## src/rtl/reg_bus_arbiter_if.sv

```systemverilog
// Bundle of SPI-side, internal-fabric and register-bank signals around reg_bus_arbiter.
// slave is the arbiter's view; master is the surrounding logic (SPI block, control FSMs, bank).
interface reg_bus_arbiter_if #(
  parameter int ADDR_W = 6,
  parameter int DATA_W = 8
);
  logic [ADDR_W-1:0] spi_addr;
  logic              spi_write;
  logic              spi_new_req;
  logic [DATA_W-1:0] spi_wdata;
  logic [DATA_W-1:0] spi_rdata;
  logic              spi_in_trans;

  logic              int_req;
  logic              int_we;
  logic [ADDR_W-1:0] int_addr;
  logic [DATA_W-1:0] int_wdata;
  logic              int_ack;
  logic [DATA_W-1:0] int_rdata;

  logic              bank_en;
  logic              bank_we;
  logic [ADDR_W-1:0] bank_addr;
  logic [DATA_W-1:0] bank_wdata;
  logic [DATA_W-1:0] bank_rdata;

  logic              spi_overrun;
  logic              spi_wr_err;
  logic [2:0]        dbg_state;

  modport slave (
    input  spi_addr, spi_write, spi_new_req, spi_wdata, spi_in_trans,
    input  int_req, int_we, int_addr, int_wdata,
    input  bank_rdata,
    output spi_rdata, int_ack, int_rdata,
    output bank_en, bank_we, bank_addr, bank_wdata,
    output spi_overrun, spi_wr_err, dbg_state
  );

  modport master (
    output spi_addr, spi_write, spi_new_req, spi_wdata, spi_in_trans,
    output int_req, int_we, int_addr, int_wdata,
    output bank_rdata,
    input  spi_rdata, int_ack, int_rdata,
    input  bank_en, bank_we, bank_addr, bank_wdata,
    input  spi_overrun, spi_wr_err, dbg_state
  );
endinterface

```

## src/rtl/reg_bus_arbiter.sv

```systemverilog
// Fixed-priority arbiter sharing the single-port register bank between SPI and the internal fabric.
// Optional RO_PROTECT_EN: SPI writes at or above RO_BASE are turned into reads and flag spi_wr_err.
module reg_bus_arbiter #(
  parameter int ADDR_W  = 6,
  parameter int DATA_W  = 8,
  parameter int RO_BASE = 48
) (
  input  logic            clk,
  input  logic            n_rst,
  reg_bus_arbiter_if.slave bus
);

  // Handshakes: spi_new_req is a one-cycle pulse that is never refused; int_req is a level
  // held with its fields until the single-cycle int_ack, which marks completion.
  typedef enum logic [2:0] {IDLE, SPI_ACC, SPI_CAP, INT_ACC, INT_CAP} state_t;

  state_t            state, state_nx;
  logic              spi_pend;
  logic [ADDR_W-1:0] hold_addr;
  logic              hold_we;
  logic [DATA_W-1:0] hold_wdata;
  logic              acc_we;
  logic              bank_en_q, bank_we_q;
  logic [ADDR_W-1:0] bank_addr_q;
  logic [DATA_W-1:0] bank_wdata_q;
  logic [DATA_W-1:0] spi_rdata_q, int_rdata_q;
  logic              overrun_q, wr_err_q;

  logic              spi_req;
  logic [ADDR_W-1:0] spi_c_addr;
  logic              spi_c_we;
  logic [DATA_W-1:0] spi_c_wdata;
  logic              spi_ro;

  // A fresh pulse bypasses the holding register so an idle arbiter hits the bank next cycle.
  always_comb begin
    spi_req     = spi_pend | bus.spi_new_req;
    spi_c_addr  = bus.spi_new_req ? bus.spi_addr  : hold_addr;
    spi_c_we    = bus.spi_new_req ? bus.spi_write : hold_we;
    spi_c_wdata = bus.spi_new_req ? bus.spi_wdata : hold_wdata;
`ifdef RO_PROTECT_EN
    spi_ro      = spi_c_we && (spi_c_addr >= ADDR_W'(RO_BASE));
`else
    spi_ro      = 1'b0;
`endif
  end

  always_ff @(posedge clk) begin
    if (!n_rst) state <= IDLE;
    else        state <= state_nx;
  end

  // SPI_CAP arbitrates like IDLE; INT_CAP ignores int_req because it is still held during its ack.
  always_comb begin
    state_nx = state;
    case (state)
      IDLE, SPI_CAP: begin
        if (spi_req)          state_nx = SPI_ACC;
        else if (bus.int_req) state_nx = INT_ACC;
        else                  state_nx = IDLE;
      end
      SPI_ACC: state_nx = SPI_CAP;
      INT_ACC: state_nx = INT_CAP;
      INT_CAP: state_nx = spi_req ? SPI_ACC : IDLE;
      default: state_nx = IDLE;
    endcase
  end

  always_ff @(posedge clk) begin
    if (!n_rst) begin
      spi_pend     <= 1'b0;
      hold_addr    <= '0;
      hold_we      <= 1'b0;
      hold_wdata   <= '0;
      acc_we       <= 1'b0;
      bank_en_q    <= 1'b0;
      bank_we_q    <= 1'b0;
      bank_addr_q  <= '0;
      bank_wdata_q <= '0;
      spi_rdata_q  <= '0;
      int_rdata_q  <= '0;
      overrun_q    <= 1'b0;
      wr_err_q     <= 1'b0;
    end else begin
      bank_en_q <= 1'b0;
      bank_we_q <= 1'b0;
      if (bus.spi_new_req) begin
        hold_addr  <= bus.spi_addr;
        hold_we    <= bus.spi_write;
        hold_wdata <= bus.spi_wdata;
        if (spi_pend) overrun_q <= 1'b1;
      end
      if (state_nx == SPI_ACC)  spi_pend <= 1'b0;
      else if (bus.spi_new_req) spi_pend <= 1'b1;

      if (state_nx == SPI_ACC) begin
        bank_en_q    <= 1'b1;
        bank_we_q    <= spi_c_we & ~spi_ro;
        bank_addr_q  <= spi_c_addr;
        bank_wdata_q <= spi_c_wdata;
        acc_we       <= spi_c_we & ~spi_ro;
        if (spi_ro) wr_err_q <= 1'b1;
      end else if (state_nx == INT_ACC) begin
        bank_en_q    <= 1'b1;
        bank_we_q    <= bus.int_we;
        bank_addr_q  <= bus.int_addr;
        bank_wdata_q <= bus.int_wdata;
        acc_we       <= bus.int_we;
      end

      if (state == SPI_CAP && !acc_we) spi_rdata_q <= bus.bank_rdata;
      if (state == INT_CAP && !acc_we) int_rdata_q <= bus.bank_rdata;
    end
  end

  // int_rdata must be valid alongside int_ack, so the capture cycle forwards bank_rdata directly.
  assign bus.int_ack     = (state == INT_CAP);
  assign bus.int_rdata   = (state == INT_CAP && !acc_we) ? bus.bank_rdata : int_rdata_q;
  assign bus.spi_rdata   = spi_rdata_q;
  assign bus.bank_en     = bank_en_q;
  assign bus.bank_we     = bank_we_q;
  assign bus.bank_addr   = bank_addr_q;
  assign bus.bank_wdata  = bank_wdata_q;
  assign bus.spi_overrun = overrun_q;
  assign bus.dbg_state   = state;
`ifdef RO_PROTECT_EN
  assign bus.spi_wr_err  = wr_err_q;
`else
  assign bus.spi_wr_err  = 1'b0;
`endif

endmodule

```

## src/flat_wrapper.sv

```systemverilog
// flat-port wrapper written by rule: the top's interface ports become plain ports
module reg_bus_arbiter_flat 
#(
  parameter int ADDR_W  = 6,
  parameter int DATA_W  = 8,
  parameter int RO_BASE = 48
)
  (clk, n_rst, bus_spi_addr, bus_spi_write, bus_spi_new_req, bus_spi_wdata, bus_spi_in_trans, bus_int_req, bus_int_we, bus_int_addr, bus_int_wdata, bus_bank_rdata, bus_spi_rdata, bus_int_ack, bus_int_rdata, bus_bank_en, bus_bank_we, bus_bank_addr, bus_bank_wdata, bus_spi_overrun, bus_spi_wr_err, bus_dbg_state);
  reg_bus_arbiter_if #(.ADDR_W(ADDR_W), .DATA_W(DATA_W)) bus_i ();
  input  logic clk;
  input  logic n_rst;
  input wire logic [$bits(bus_i.spi_addr)-1:0] bus_spi_addr;
  input wire logic [$bits(bus_i.spi_write)-1:0] bus_spi_write;
  input wire logic [$bits(bus_i.spi_new_req)-1:0] bus_spi_new_req;
  input wire logic [$bits(bus_i.spi_wdata)-1:0] bus_spi_wdata;
  input wire logic [$bits(bus_i.spi_in_trans)-1:0] bus_spi_in_trans;
  input wire logic [$bits(bus_i.int_req)-1:0] bus_int_req;
  input wire logic [$bits(bus_i.int_we)-1:0] bus_int_we;
  input wire logic [$bits(bus_i.int_addr)-1:0] bus_int_addr;
  input wire logic [$bits(bus_i.int_wdata)-1:0] bus_int_wdata;
  input wire logic [$bits(bus_i.bank_rdata)-1:0] bus_bank_rdata;
  output wire logic [$bits(bus_i.spi_rdata)-1:0] bus_spi_rdata;
  output wire logic [$bits(bus_i.int_ack)-1:0] bus_int_ack;
  output wire logic [$bits(bus_i.int_rdata)-1:0] bus_int_rdata;
  output wire logic [$bits(bus_i.bank_en)-1:0] bus_bank_en;
  output wire logic [$bits(bus_i.bank_we)-1:0] bus_bank_we;
  output wire logic [$bits(bus_i.bank_addr)-1:0] bus_bank_addr;
  output wire logic [$bits(bus_i.bank_wdata)-1:0] bus_bank_wdata;
  output wire logic [$bits(bus_i.spi_overrun)-1:0] bus_spi_overrun;
  output wire logic [$bits(bus_i.spi_wr_err)-1:0] bus_spi_wr_err;
  output wire logic [$bits(bus_i.dbg_state)-1:0] bus_dbg_state;
  assign bus_i.spi_addr = bus_spi_addr;
  assign bus_i.spi_write = bus_spi_write;
  assign bus_i.spi_new_req = bus_spi_new_req;
  assign bus_i.spi_wdata = bus_spi_wdata;
  assign bus_i.spi_in_trans = bus_spi_in_trans;
  assign bus_i.int_req = bus_int_req;
  assign bus_i.int_we = bus_int_we;
  assign bus_i.int_addr = bus_int_addr;
  assign bus_i.int_wdata = bus_int_wdata;
  assign bus_i.bank_rdata = bus_bank_rdata;
  assign bus_spi_rdata = bus_i.spi_rdata;
  assign bus_int_ack = bus_i.int_ack;
  assign bus_int_rdata = bus_i.int_rdata;
  assign bus_bank_en = bus_i.bank_en;
  assign bus_bank_we = bus_i.bank_we;
  assign bus_bank_addr = bus_i.bank_addr;
  assign bus_bank_wdata = bus_i.bank_wdata;
  assign bus_spi_overrun = bus_i.spi_overrun;
  assign bus_spi_wr_err = bus_i.spi_wr_err;
  assign bus_dbg_state = bus_i.dbg_state;
  reg_bus_arbiter #(.ADDR_W(ADDR_W), .DATA_W(DATA_W), .RO_BASE(RO_BASE)) u_core (.clk(clk), .n_rst(n_rst), .bus(bus_i));
endmodule
```

## config.mk

```make
export PLATFORM = asap7
export DESIGN_NAME = reg_bus_arbiter_flat
export DESIGN_NICKNAME = d
export VERILOG_FILES = /design/src/rtl/reg_bus_arbiter_if.sv /design/src/rtl/reg_bus_arbiter.sv /design/src/flat_wrapper.sv
export SDC_FILE = /design/constraint.sdc
export NUM_CORES = 1
export LEC_CHECK = 0
export ABC_AREA = 1
export CORE_MARGIN = 1.5
export CORE_UTILIZATION = 65
export CORNER = BC
export DETAILED_ROUTE_END_ITERATION = 10
export DONT_BUFFER_PORTS = 1
export PLACE_DENSITY = 0.91
export RECOVER_POWER = 25
export SETUP_SLACK_MARGIN = 15.0
export SYNTH_ARGS = -nofsm -noshare
export SYNTH_HDL_FRONTEND = slang
export SYNTH_SLANG_ARGS = --single-unit
```

## constraint.sdc

```tcl
# times in ps, capacitances in fF
create_clock -name clk -period 268 [get_ports clk]
set_input_delay 53.6 -clock clk [delete_from_list [all_inputs] [get_ports clk]]
set_output_delay 53.6 -clock clk [all_outputs]
set_load 0.5 [all_outputs]
```

# == After elaboration in Yosys (flattened, before gate mapping) ==
# Cells that the tools add are included.
# totals
register_bits,53
in_bits,43
# op_classes
n_eq_ne,6
muxes,18
n_bitwise,2
reduce_logical,8
# op_table
cell,count
$mux 8,4
$mux 6,3
$pmux 3 s4,1
$eq 3x2->1 const B,3
$mux 1,8
$eq 3x1->1 const B,2
$reduce_or 2->1,2
$eq 3x3->1 const B,1
$logic_not 3->1,1
$mux 3,1
$logic_and 1x1->1,2
$mux 2,1
$reduce_and 2->1,1
$reduce_bool 2->1,1
$logic_not 1->1,1
$not 1->1,1
$or 1x1->1,1

# == Depth between registers and ports, before layout ==
# Gate-level depths: netlist of the first run.
# depth
word_depth,6
ltp_mapped,8

# == Worst setup path after synthesis of the first run ==
# Ideal clock, no wire load.
# synth_path
kind,register to output
start,reg u_core.state[2] (netlist: u_core.bus.dbg_state[2])
end,out bus_int_rdata[0]
arrival_time_ps,133.0
slack_ps,81.4
path_stages_with_launch,8
cell_sequence,DFFHQNx1 BUFx4f INVx3 AND3x1 BUFx6f AND2x4 NAND2x1 NAND2x1
# synth_between
elab_chain_len,3
# synth_rtl
item,line,source
"start, declared",reg_bus_arbiter.sv:17,"state_t state, state_nx;"
"start signal, assigned",reg_bus_arbiter.sv:50,else state <= state_nx;
$eq 3x3->1,--,
via bus_int_ack,flat_wrapper.sv:23,output wire logic [$bits(bus_i.int_ack)-1:0] bus_int_ack;
$logic_and 1x1->1,reg_bus_arbiter.sv:118,assign bus.int_rdata = (state == INT_CAP && !acc_we) ? bus.bank_rdata : int_rdata_q;
$mux 8,--,
"end, declared",flat_wrapper.sv:24,output wire logic [$bits(bus_i.int_rdata)-1:0] bus_int_rdata;
# The timed path passes the listed nets, and every way through them passes these cells.

# == Worst setup path in the final report of the first run ==
# layout_path
start,reg u_core.state[0] (netlist: u_core.bus.dbg_state[0])
end,out bus_int_rdata[1]
# The elaborated chain is that of the path after synthesis.

==> flow_metrics.env, run 1 <==
export IMPL_status="completed"
export IMPL_portBuffers=0
export IMPL_setup_tns_ps=0
export IMPL_finalWirelength_um=672
export IMPL_cts_buffers=5
export IMPL_syn_area_um2=39.76
export IMPL_synth_compound_area_share=0.1973
export IMPL_synthXorXnorAreaFrac=0
export IMPL_instances_no_fill=370
export IMPL_layout_drive_gt1_share=0.1497
export IMPL_fin_crit_sh=0.9192
export IMPL_synth_warning_count=1
export IMPL_synthAdderAreaFrac=0
export IMPL_clk_pin_slew_ps=34
export IMPL_grt_pass1_vias=2248
export IMPL_critical_path_reg2reg_endpoint="u_core.bus.bank_wdata[7]"
export IMPL_firstDrtPassIters=3
export IMPL_min_from="bus_bank_rdata[7]"
export IMPL_rows=28
export IMPL_routedWlPerCell_um=1.816
export IMPL_grt_max_degree=33
export IMPL_critPathLaunch="u_core.bus.dbg_state[0]"
export IMPL_grt_overflow_total=0
export IMPL_worst_slew_pin_slew_ps=92.23
export IMPL_die_w_um=10.82
export IMPL_slew_viol_final=0
export IMPL_cp_max_fo=10
export IMPL_clock_path_buffers=2
export IMPL_die_height_um=10.82
export IMPL_r2r_setup_slack_ps=59
export IMPL_synth_distinct_cells=25
export IMPL_layout_common_cells="NOR2x1 (55), NAND2x1 (51), DFFHQNx1 (51), INVx1 (43), AOI21x1 (32)"
export IMPL_dp_cells=361
export IMPL_power_density_nw_per_um2=14620
export IMPL_routabilityCongestion=0.5197
export IMPL_avgSynthCellArea_um2=0.1243
export IMPL_grt_total_usage=0.07229
export IMPL_skew_ps=4.446
export IMPL_ant_nets=0
export IMPL_critPathKind="reg2out"
export IMPL_max_freq_mhz=4059
export IMPL_grt_pass1_wl_mm=1.045
export IMPL_crit_end="bus_int_rdata[1]"
export IMPL_clk_latency_ps=43
export IMPL_cp_arrival_ps=193
export IMPL_startpoint_type="flip-flop"
export IMPL_synth_seq_cells=52
export IMPL_root_buffer="BUFx2"
export IMPL_final_setup_viol_count=0
export IMPL_cp_data_required_time_ps=214
export IMPL_synth_cells=320
export IMPL_dpl_hpwl_um=538.6
export IMPL_num_fill_cells=315
export IMPL_start_util=0.6763
export IMPL_rsz0062_at_grt="false"
export IMPL_htree_num_levels=2
export IMPL_synthSimpleGateAreaFrac=0.3106
export IMPL_layout_commonest_cell="NOR2x1"
export IMPL_maxCapViolations=0
export IMPL_slew_limit_headroom=0.7118
export IMPL_via_count=2375
export IMPL_syn_num_nets=363
export IMPL_viasPerCell=6.419
export IMPL_power_mw=0.5917
export IMPL_p_leak_nw=22.65
export IMPL_cts_sinks=52
export IMPL_drc=0
export IMPL_coreArea_um2=58.79
export IMPL_dieArea_um2=117.1
export IMPL_yosysSeqAreaShare=0.3814
export IMPL_hold_viol=0
export IMPL_endpoint_kind="output port"
export IMPL_ff2ff_path_depth=6
export IMPL_reg2reg_from="u_core.bus.dbg_state[2]"
export IMPL_vdd_drop_max_v=0.003286
export IMPL_drt_initial_drc_count=42
export IMPL_num_antenna_cells=0
export IMPL_period_minus_slack_ps=246.3
export IMPL_cts_tree="built"
export IMPL_ctsHoldBuffers=0
export IMPL_hold_class="in2reg"
export IMPL_num_io_pins=81
export IMPL_nets=356
export IMPL_area_delta_synth_final_pct=1.759
export IMPL_synth_comb_area_leader="simple AND/OR/NAND/NOR gates"
## synthesized netlist by cell type (all sizes together)
cell type	count	share of area
AND3	3	0.0066
AO21	9	0.020
AND2	2	0.0059
NOR3	1	0.0040
DFFHQN	52	0.38
NOR2	66	0.16
TIELO	1	0.0011
INV	48	0.056
AOI21	32	0.094
BUF	19	0.053
OAI21	18	0.053
NAND2	53	0.12
OA21	12	0.031
NAND3	2	0.0081
AND4	2	0.0051
## worst min path at each step
stage                                   end  slack [ps]  depth (start not counted)
finish              u_core.bus.spi_rdata[7]          11                          2
global route        u_core.bus.spi_rdata[7]           8                          2
CTS                 u_core.bus.bank_addr[1]          10                          2
detailed placement      u_core.hold_addr[3]          45                          2
global placement        u_core.hold_addr[4]          45                          2
floorplan               u_core.hold_addr[0]          44                          2
## what timing repair did
item,4_1_cts,5_1_grt
gates resized for setup,2,1
setup buffers,0,1
setup endpoints to repair,8,8
gates cloned,0,0
## area by class of cell
class / instances / area [um^2] / area share
clock buffers: 7 / 0.6707 / 0.01658
well taps: 56 / 1.633 / 0.04036
multi-input cells: 200 / 20.21 / 0.4995
tie cells: 1 / 0.04374 / 0.001081
flip-flops and latches: 52 / 15.18 / 0.3751
clock inverters: 1 / 0.07290 / 0.001802
inverters: 48 / 2.245 / 0.05550
repair buffers: 5 / 0.4082 / 0.01009
## power by group
part | leakage, nW | internal (mW) | switching (mW)
clock | 0.538 | 0.0579 | 0.0917
combinational | 13.6 | 0.0396 | 0.0779
sequential | 8.50 | 0.316 | 0.00892
total | 22.6 | 0.413 | 0.179
## worst max-delay path: stages, from the launching register on
cell and delay (ps):
DFFHQNx1 63, AND3x2 39, AND2x4 23, NAND2x1 13, NAND2x1 10
## per-stage QoR
stage	utilization	setup slack (ps)	area [um^2]	hold slack, ps
after floorplan	-	81.39	39.76	44.13
after global placement	0.6741	55.08	39.63	44.87
after detailed placement	0.6741	54.03	39.63	44.97
after CTS	0.6873	16.46	40.40	9.567
after global routing	0.6882	13.47	40.46	7.612
final	0.6882	21.66	40.46	11.22
## layer usage
layer  wire length (um)  global-route usage  up-vias
M1                    -                   -      957
M2                  239              0.1557     1207
M3                  251              0.1126      150
M4                   95             0.04359       61
M5                   84             0.04987        0
M6                    0                   0        0
M7                    0                   0        -
## cell families after synthesis
family,count (synthesis)
AO/OA/AOI/OAI,71
buffers and inverters,67
flip-flops,52
other,1
AND/OR/NAND/NOR,129
## flip-flops by register name, summed over array words and instances, names as in the netlist, 3 cells and up
name / flops
u_core.bus.bank_addr: 6
u_core.bus.spi_rdata: 8
u_core.bus.dbg_state: 3
u_core.bus.bank_wdata: 8
u_core.int_rdata_q: 8
u_core.hold_wdata: 8
u_core.hold_addr: 6
(Power assumes the default switching activity.)
==> run 2, diff against run 1 <==
CTS_BUF_LIST = BUFx16f_ASAP7_75t_R   (was not set)
==> run 2 against run 1 <==
Compared with the run above: sequential power is essentially flat; global-route usage shrank 0.075 points; utilization grew 1.5 points; first-iteration DRC count shrank 29%; final area grew 2.2%.
==> flow_metrics.env, run 2 (same netlist as run 1, synthesis figures left out) <==
export IMPL_finalWirelength_um=670
export IMPL_num_fill_cells=304
export IMPL_grt_pass1_vias=2220
export IMPL_rows=28
export IMPL_via_count=2342
export IMPL_grt_max_degree=33
export IMPL_dieArea_um2=117.1
export IMPL_m3_wirelength_um=255
export IMPL_hold_slack_ps=25.28
export IMPL_clk_latency_ps=32
export IMPL_num_io_pins=81
export IMPL_r2r_setup_slack_ps=60
export IMPL_nets=355
export IMPL_portBuffers=0
export IMPL_cts_tree="built"
export IMPL_power_density_nw_per_um2=17610
export IMPL_die_height_um=10.82
export IMPL_holdPathEnd="u_core.bus.spi_rdata[7]"
export IMPL_htree_num_levels=2
export IMPL_reg2reg_from="u_core.bus.dbg_state[0]"
export IMPL_layout_drive_gt1_share=0.1342
export IMPL_grt_overflow_total=0
export IMPL_max_freq_mhz=4031
export IMPL_min_path_cells=2
export IMPL_num_antenna_cells=0
export IMPL_start_util=0.6763
export IMPL_startpoint_type="flip-flop"
export IMPL_clock_path_buffers=2
export IMPL_min_from="bus_bank_rdata[7]"
export IMPL_setup_tns_ps=0
export IMPL_wl_m4_um=89
export IMPL_maxCapViolations=0
export IMPL_skew_ps=2.170
export IMPL_cp_data_required_time_ps=214
export IMPL_viasPerCell=6.347
export IMPL_cts_setup_buffers=0
export IMPL_dpl_hpwl_um=538.6
export IMPL_slew_viol_final=0
export IMPL_ant_nets=0
export IMPL_rsz0062_at_grt="false"
export IMPL_critical_path_reg2reg_endpoint="u_core.bus.bank_wdata[6]"
export IMPL_cts_buffers=5
export IMPL_critPathKind="reg2out"
export IMPL_endpoint_kind="output port"
export IMPL_routabilityCongestion=0.5197
export IMPL_ff_latch_area_um2=15.16
export IMPL_firstDrtPassIters=3
export IMPL_cp_max_fo=10
export IMPL_cts_sinks=52
export IMPL_p_leak_nw=23.64
export IMPL_coreArea_um2=58.79
export IMPL_cp_arrival_ps=194
export IMPL_status="completed"
export IMPL_worst_slew_pin_slew_ps=92.36
export IMPL_final_setup_viol_count=0
export IMPL_multi_input_area_um2=20.19
export IMPL_ff2ff_path_depth=6
export IMPL_clk_pin_slew_ps=10
export IMPL_hold_viol=0
export IMPL_slew_limit_headroom=0.7114
export IMPL_m2_length_um=246
export IMPL_die_w_um=10.82
export IMPL_area_delta_synth_final_pct=4.033
export IMPL_routedWlPerCell_um=1.816
export IMPL_period_minus_slack_ps=248.1
export IMPL_hold_class="in2reg"
export IMPL_vdd_drop_max_v=0.006398
export IMPL_layout_common_cells="NOR2x1 (55), DFFHQNx1 (52), NAND2x1 (51), INVx1 (45), AOI21x1 (32)"
export IMPL_grt_total_usage=0.07155
export IMPL_drc=0
export IMPL_grt_pass1_wl_mm=1.050
export IMPL_fin_crit_sh=0.9256
export IMPL_drt_initial_drc_count=30
export IMPL_root_buffer="BUFx16f"
export IMPL_layout_commonest_cell="NOR2x1"
## run 2: how the worst max path moves through the flow
stage                       startpoint          endpoint  slack (ps)  depth (start not counted)
6_report       u_core.bus.dbg_state[2]  bus_int_rdata[1]          20                          5
5_1_grt        u_core.bus.dbg_state[2]  bus_int_rdata[3]          13                          5
4_1_cts        u_core.bus.dbg_state[2]  bus_int_rdata[3]          19                          5
3_5_place_dp   u_core.bus.dbg_state[2]  bus_int_rdata[3]          54                          5
3_3_place_gp   u_core.bus.dbg_state[2]  bus_int_rdata[7]          55                          5
2_1_floorplan  u_core.bus.dbg_state[2]  bus_int_rdata[0]          81                          7
## run 2: report_power, final
part | switching [mW] | internal [mW]
sequential | 0.00890 | 0.319
combinational | 0.0779 | 0.0393
clock | 0.109 | 0.174
## run 2: repair_timing
action | CTS | global route
hold buffers | 0 | 0
endpoints found under the setup margin | 0 | 7
resized for setup | 0 | 1
## run 2: cell type report
class                      count  share of cell area
clock buffer                   5             0.03877
clock inverter                 3            0.004230
inverter                      48             0.05358
multi-input combinational    200              0.4882
sequential                    52              0.3666
tap                           56             0.03948
tie                            1            0.001057
timing repair buffer           4            0.008107
## run 2: metal layers
metal | part of all wire | track usage
M7 | 0 | 0
M6 | 0 | 0
M5 | 0.12 | 0.04327
M4 | 0.13 | 0.04004
M3 | 0.38 | 0.1142
M2 | 0.37 | 0.1589
## run 2: through the flow
step | instance area [um^2] | power, mW | cells | utilization | worst slack [ps]
6_report | 41.36 | 0.7285 | 369 | 0.7036 | 19.95
5_1_grt | 41.36 | 0.7468 | 369 | 0.7036 | 13.14
4_1_cts | 41.41 | 0.7340 | 369 | 0.7044 | 19.44
3_5_place_dp | 39.63 | 0.4544 | 361 | 0.6741 | 54.03
3_3_place_gp | 39.63 | 0.4526 | 361 | 0.6741 | 55.08
2_1_floorplan | 39.76 | 0.4612 | 320 | - | 81.39
## run 2: critical path, stage by stage, from the launching register on
cell and delay (ps):
DFFHQNx1 58, INVx3 15, AND3x1 40, AND2x4 26, NAND2x1 13, NAND2x1 10
==> run 3, diff against run 2 <==
MAX_ROUTING_LAYER = M5   (was not set)
==> run 3 against run 2 <==
Compared with the run above: sequential cell count unchanged; hold slack got worse by 0.77 ps; final area decreased by 0.18%; die area unchanged; largest cell class unchanged; largest power group unchanged.
==> flow_metrics.env, run 3 (same netlist as run 1, synthesis figures left out) <==
export IMPL_viasPerCell=6.405
export IMPL_clock_path_buffers=2
export IMPL_grt_pass1_wl_mm=1.081
export IMPL_hold_viol=0
export IMPL_preCtsSetupSlack_ps=54.12
export IMPL_hold_class="in2reg"
export IMPL_cts_sinks=52
export IMPL_grt_overflow_total=0
export IMPL_vdd_drop_max_v=0.006548
export IMPL_area_delta_synth_final_pct=3.850
export IMPL_nets=355
export IMPL_start_util=0.6763
export IMPL_power_density_nw_per_um2=17520
export IMPL_coreArea_um2=58.79
export IMPL_slew_viol_final=0
export IMPL_p_int_mw=0.5307
export IMPL_die_height_um=10.82
export IMPL_setup_tns_ps=0
export IMPL_layout_drive_gt1_share=0.1314
export IMPL_rows=28
export IMPL_endpoint_kind="output port"
export IMPL_layout_commonest_cell="NOR2x1"
export IMPL_worst_slew_pin_slew_ps=94.74
export IMPL_layout_common_cells="NOR2x1 (55), DFFHQNx1 (52), NAND2x1 (51), INVx1 (45), AOI21x1 (32)"
export IMPL_clk_pin_slew_ps=11
export IMPL_skew_ps=2.633
export IMPL_dpl_hpwl_um=548.8
export IMPL_rsz0062_at_grt="false"
export IMPL_num_io_pins=81
export IMPL_cts_tree="built"
export IMPL_cp_arrival_ps=194
export IMPL_place_area_um2=39.63
export IMPL_fin_crit_sh=0.9247
export IMPL_final_setup_viol_count=0
export IMPL_seqPwrFrac=0.453
export IMPL_routedWlPerCell_um=1.886
export IMPL_clk_latency_ps=32
export IMPL_via_count=2357
export IMPL_period_minus_slack_ps=247.8
export IMPL_p_leak_nw=23.59
export IMPL_postLayoutSetupSlackWorst_ps=20.17
export IMPL_cp_max_fo=10
export IMPL_firstDrtPassIters=3
export IMPL_critPathKind="reg2out"
export IMPL_startpoint_type="flip-flop"
export IMPL_instances_no_fill=368
export IMPL_portBuffers=0
export IMPL_cp_data_required_time_ps=214
export IMPL_num_antenna_cells=0
export IMPL_dp_cells=361
export IMPL_hold_slack_ps=24.52
export IMPL_slew_limit_headroom=0.7039
export IMPL_max_freq_mhz=4035
export IMPL_drt_initial_drc_count=44
export IMPL_drc=0
export IMPL_status="completed"
export IMPL_htree_num_levels=2
export IMPL_final_area_um2=41.29
export IMPL_swShare=0.2665
export IMPL_grt_max_degree=33
export IMPL_root_buffer="BUFx16f"
export IMPL_num_fill_cells=305
export IMPL_die_w_um=10.82
export IMPL_grt_total_usage=0.09657
export IMPL_grt_pass1_vias=2306
export IMPL_dieArea_um2=117.1
export IMPL_maxCapViolations=0
export IMPL_pwr_share_clk=0.384
export IMPL_p_sw_mw=0.1929
export IMPL_combPwrFrac=0.163
export IMPL_finalWirelength_um=694
export IMPL_cts_buffers=5
export IMPL_routabilityCongestion=0.5528
export IMPL_ant_nets=0
## run 3: cell types whose count changed in the layout (fill, tap and decap cells not counted)
cell / previous run / this run
INVx3: 2 / 1
## run 3: layout make-up
class	count	area (um^2)	area share
clock inverters	2	0.1021	0.002472
clock buffers	5	1.604	0.03884
well taps	56	1.633	0.03955
flip-flops and latches	52	15.16	0.3672
multi-input cells	200	20.19	0.4891
repair buffers	4	0.3353	0.008121
inverters	48	2.216	0.05367
tie cells	1	0.04374	0.001059
## run 3: final timing paths
check	start	to	slack (ps)	cells past startpoint
hold / removal	bus_bank_rdata[1]	u_core.bus.spi_rdata[1]	25	2
setup reg to reg	u_core.bus.dbg_state[0]	u_core.bus.bank_wdata[4]	59	6
setup / recovery	u_core.bus.dbg_state[2]	bus_int_rdata[1]	20	5
hold reg to reg	u_core.hold_wdata[2]	u_core.hold_wdata[2]	45	2
## run 3: power groups by stage
| stage | logic, mW | registers, mW | clock network (mW) |
|---|---|---|---|
| 6_report | 0.118 | 0.328 | 0.278 |
| 2_1_floorplan | 0.129 | 0.332 | 0 |
| 4_1_cts | 0.119 | 0.329 | 0.280 |
| 3_5_place_dp | 0.119 | 0.336 | 0 |
| 5_1_grt | 0.125 | 0.328 | 0.289 |
| 3_3_place_gp | 0.117 | 0.336 | 0 |
## run 3: what timing repair did
item | in CTS | in global routing
setup buffers | 0 | 0
gates resized for setup | 0 | 1
hold buffers | 0 | 0
setup endpoints to repair | 0 | 8
## run 3: routing by layer
metal | vias to the layer above | wire length (um) | track usage
M4 | 56 | 91 | 0.04040
M6 | 0 | 0 | -
M3 | 143 | 268 | 0.1201
M7 | - | 0 | -
M5 | 0 | 82 | 0.04694
M1 | 954 | - | -
M2 | 1204 | 252 | 0.1626
## run 3: critical path: stages, from the launching register on
cell and delay (ps):
DFFHQNx1 58, INVx3 14, AND3x1 40, AND2x4 26, NAND2x1 13, NAND2x1 9
## run 3: through the flow
| step | power (mW) | util |
|---|---|---|
| floorplan | 0.4612 | - |
| global placement | 0.4526 | 0.6741 |
| detailed placement | 0.4547 | 0.6741 |
| CTS | 0.7284 | 0.7031 |
| global route | 0.7417 | 0.7024 |
| finish | 0.7235 | 0.7024 |
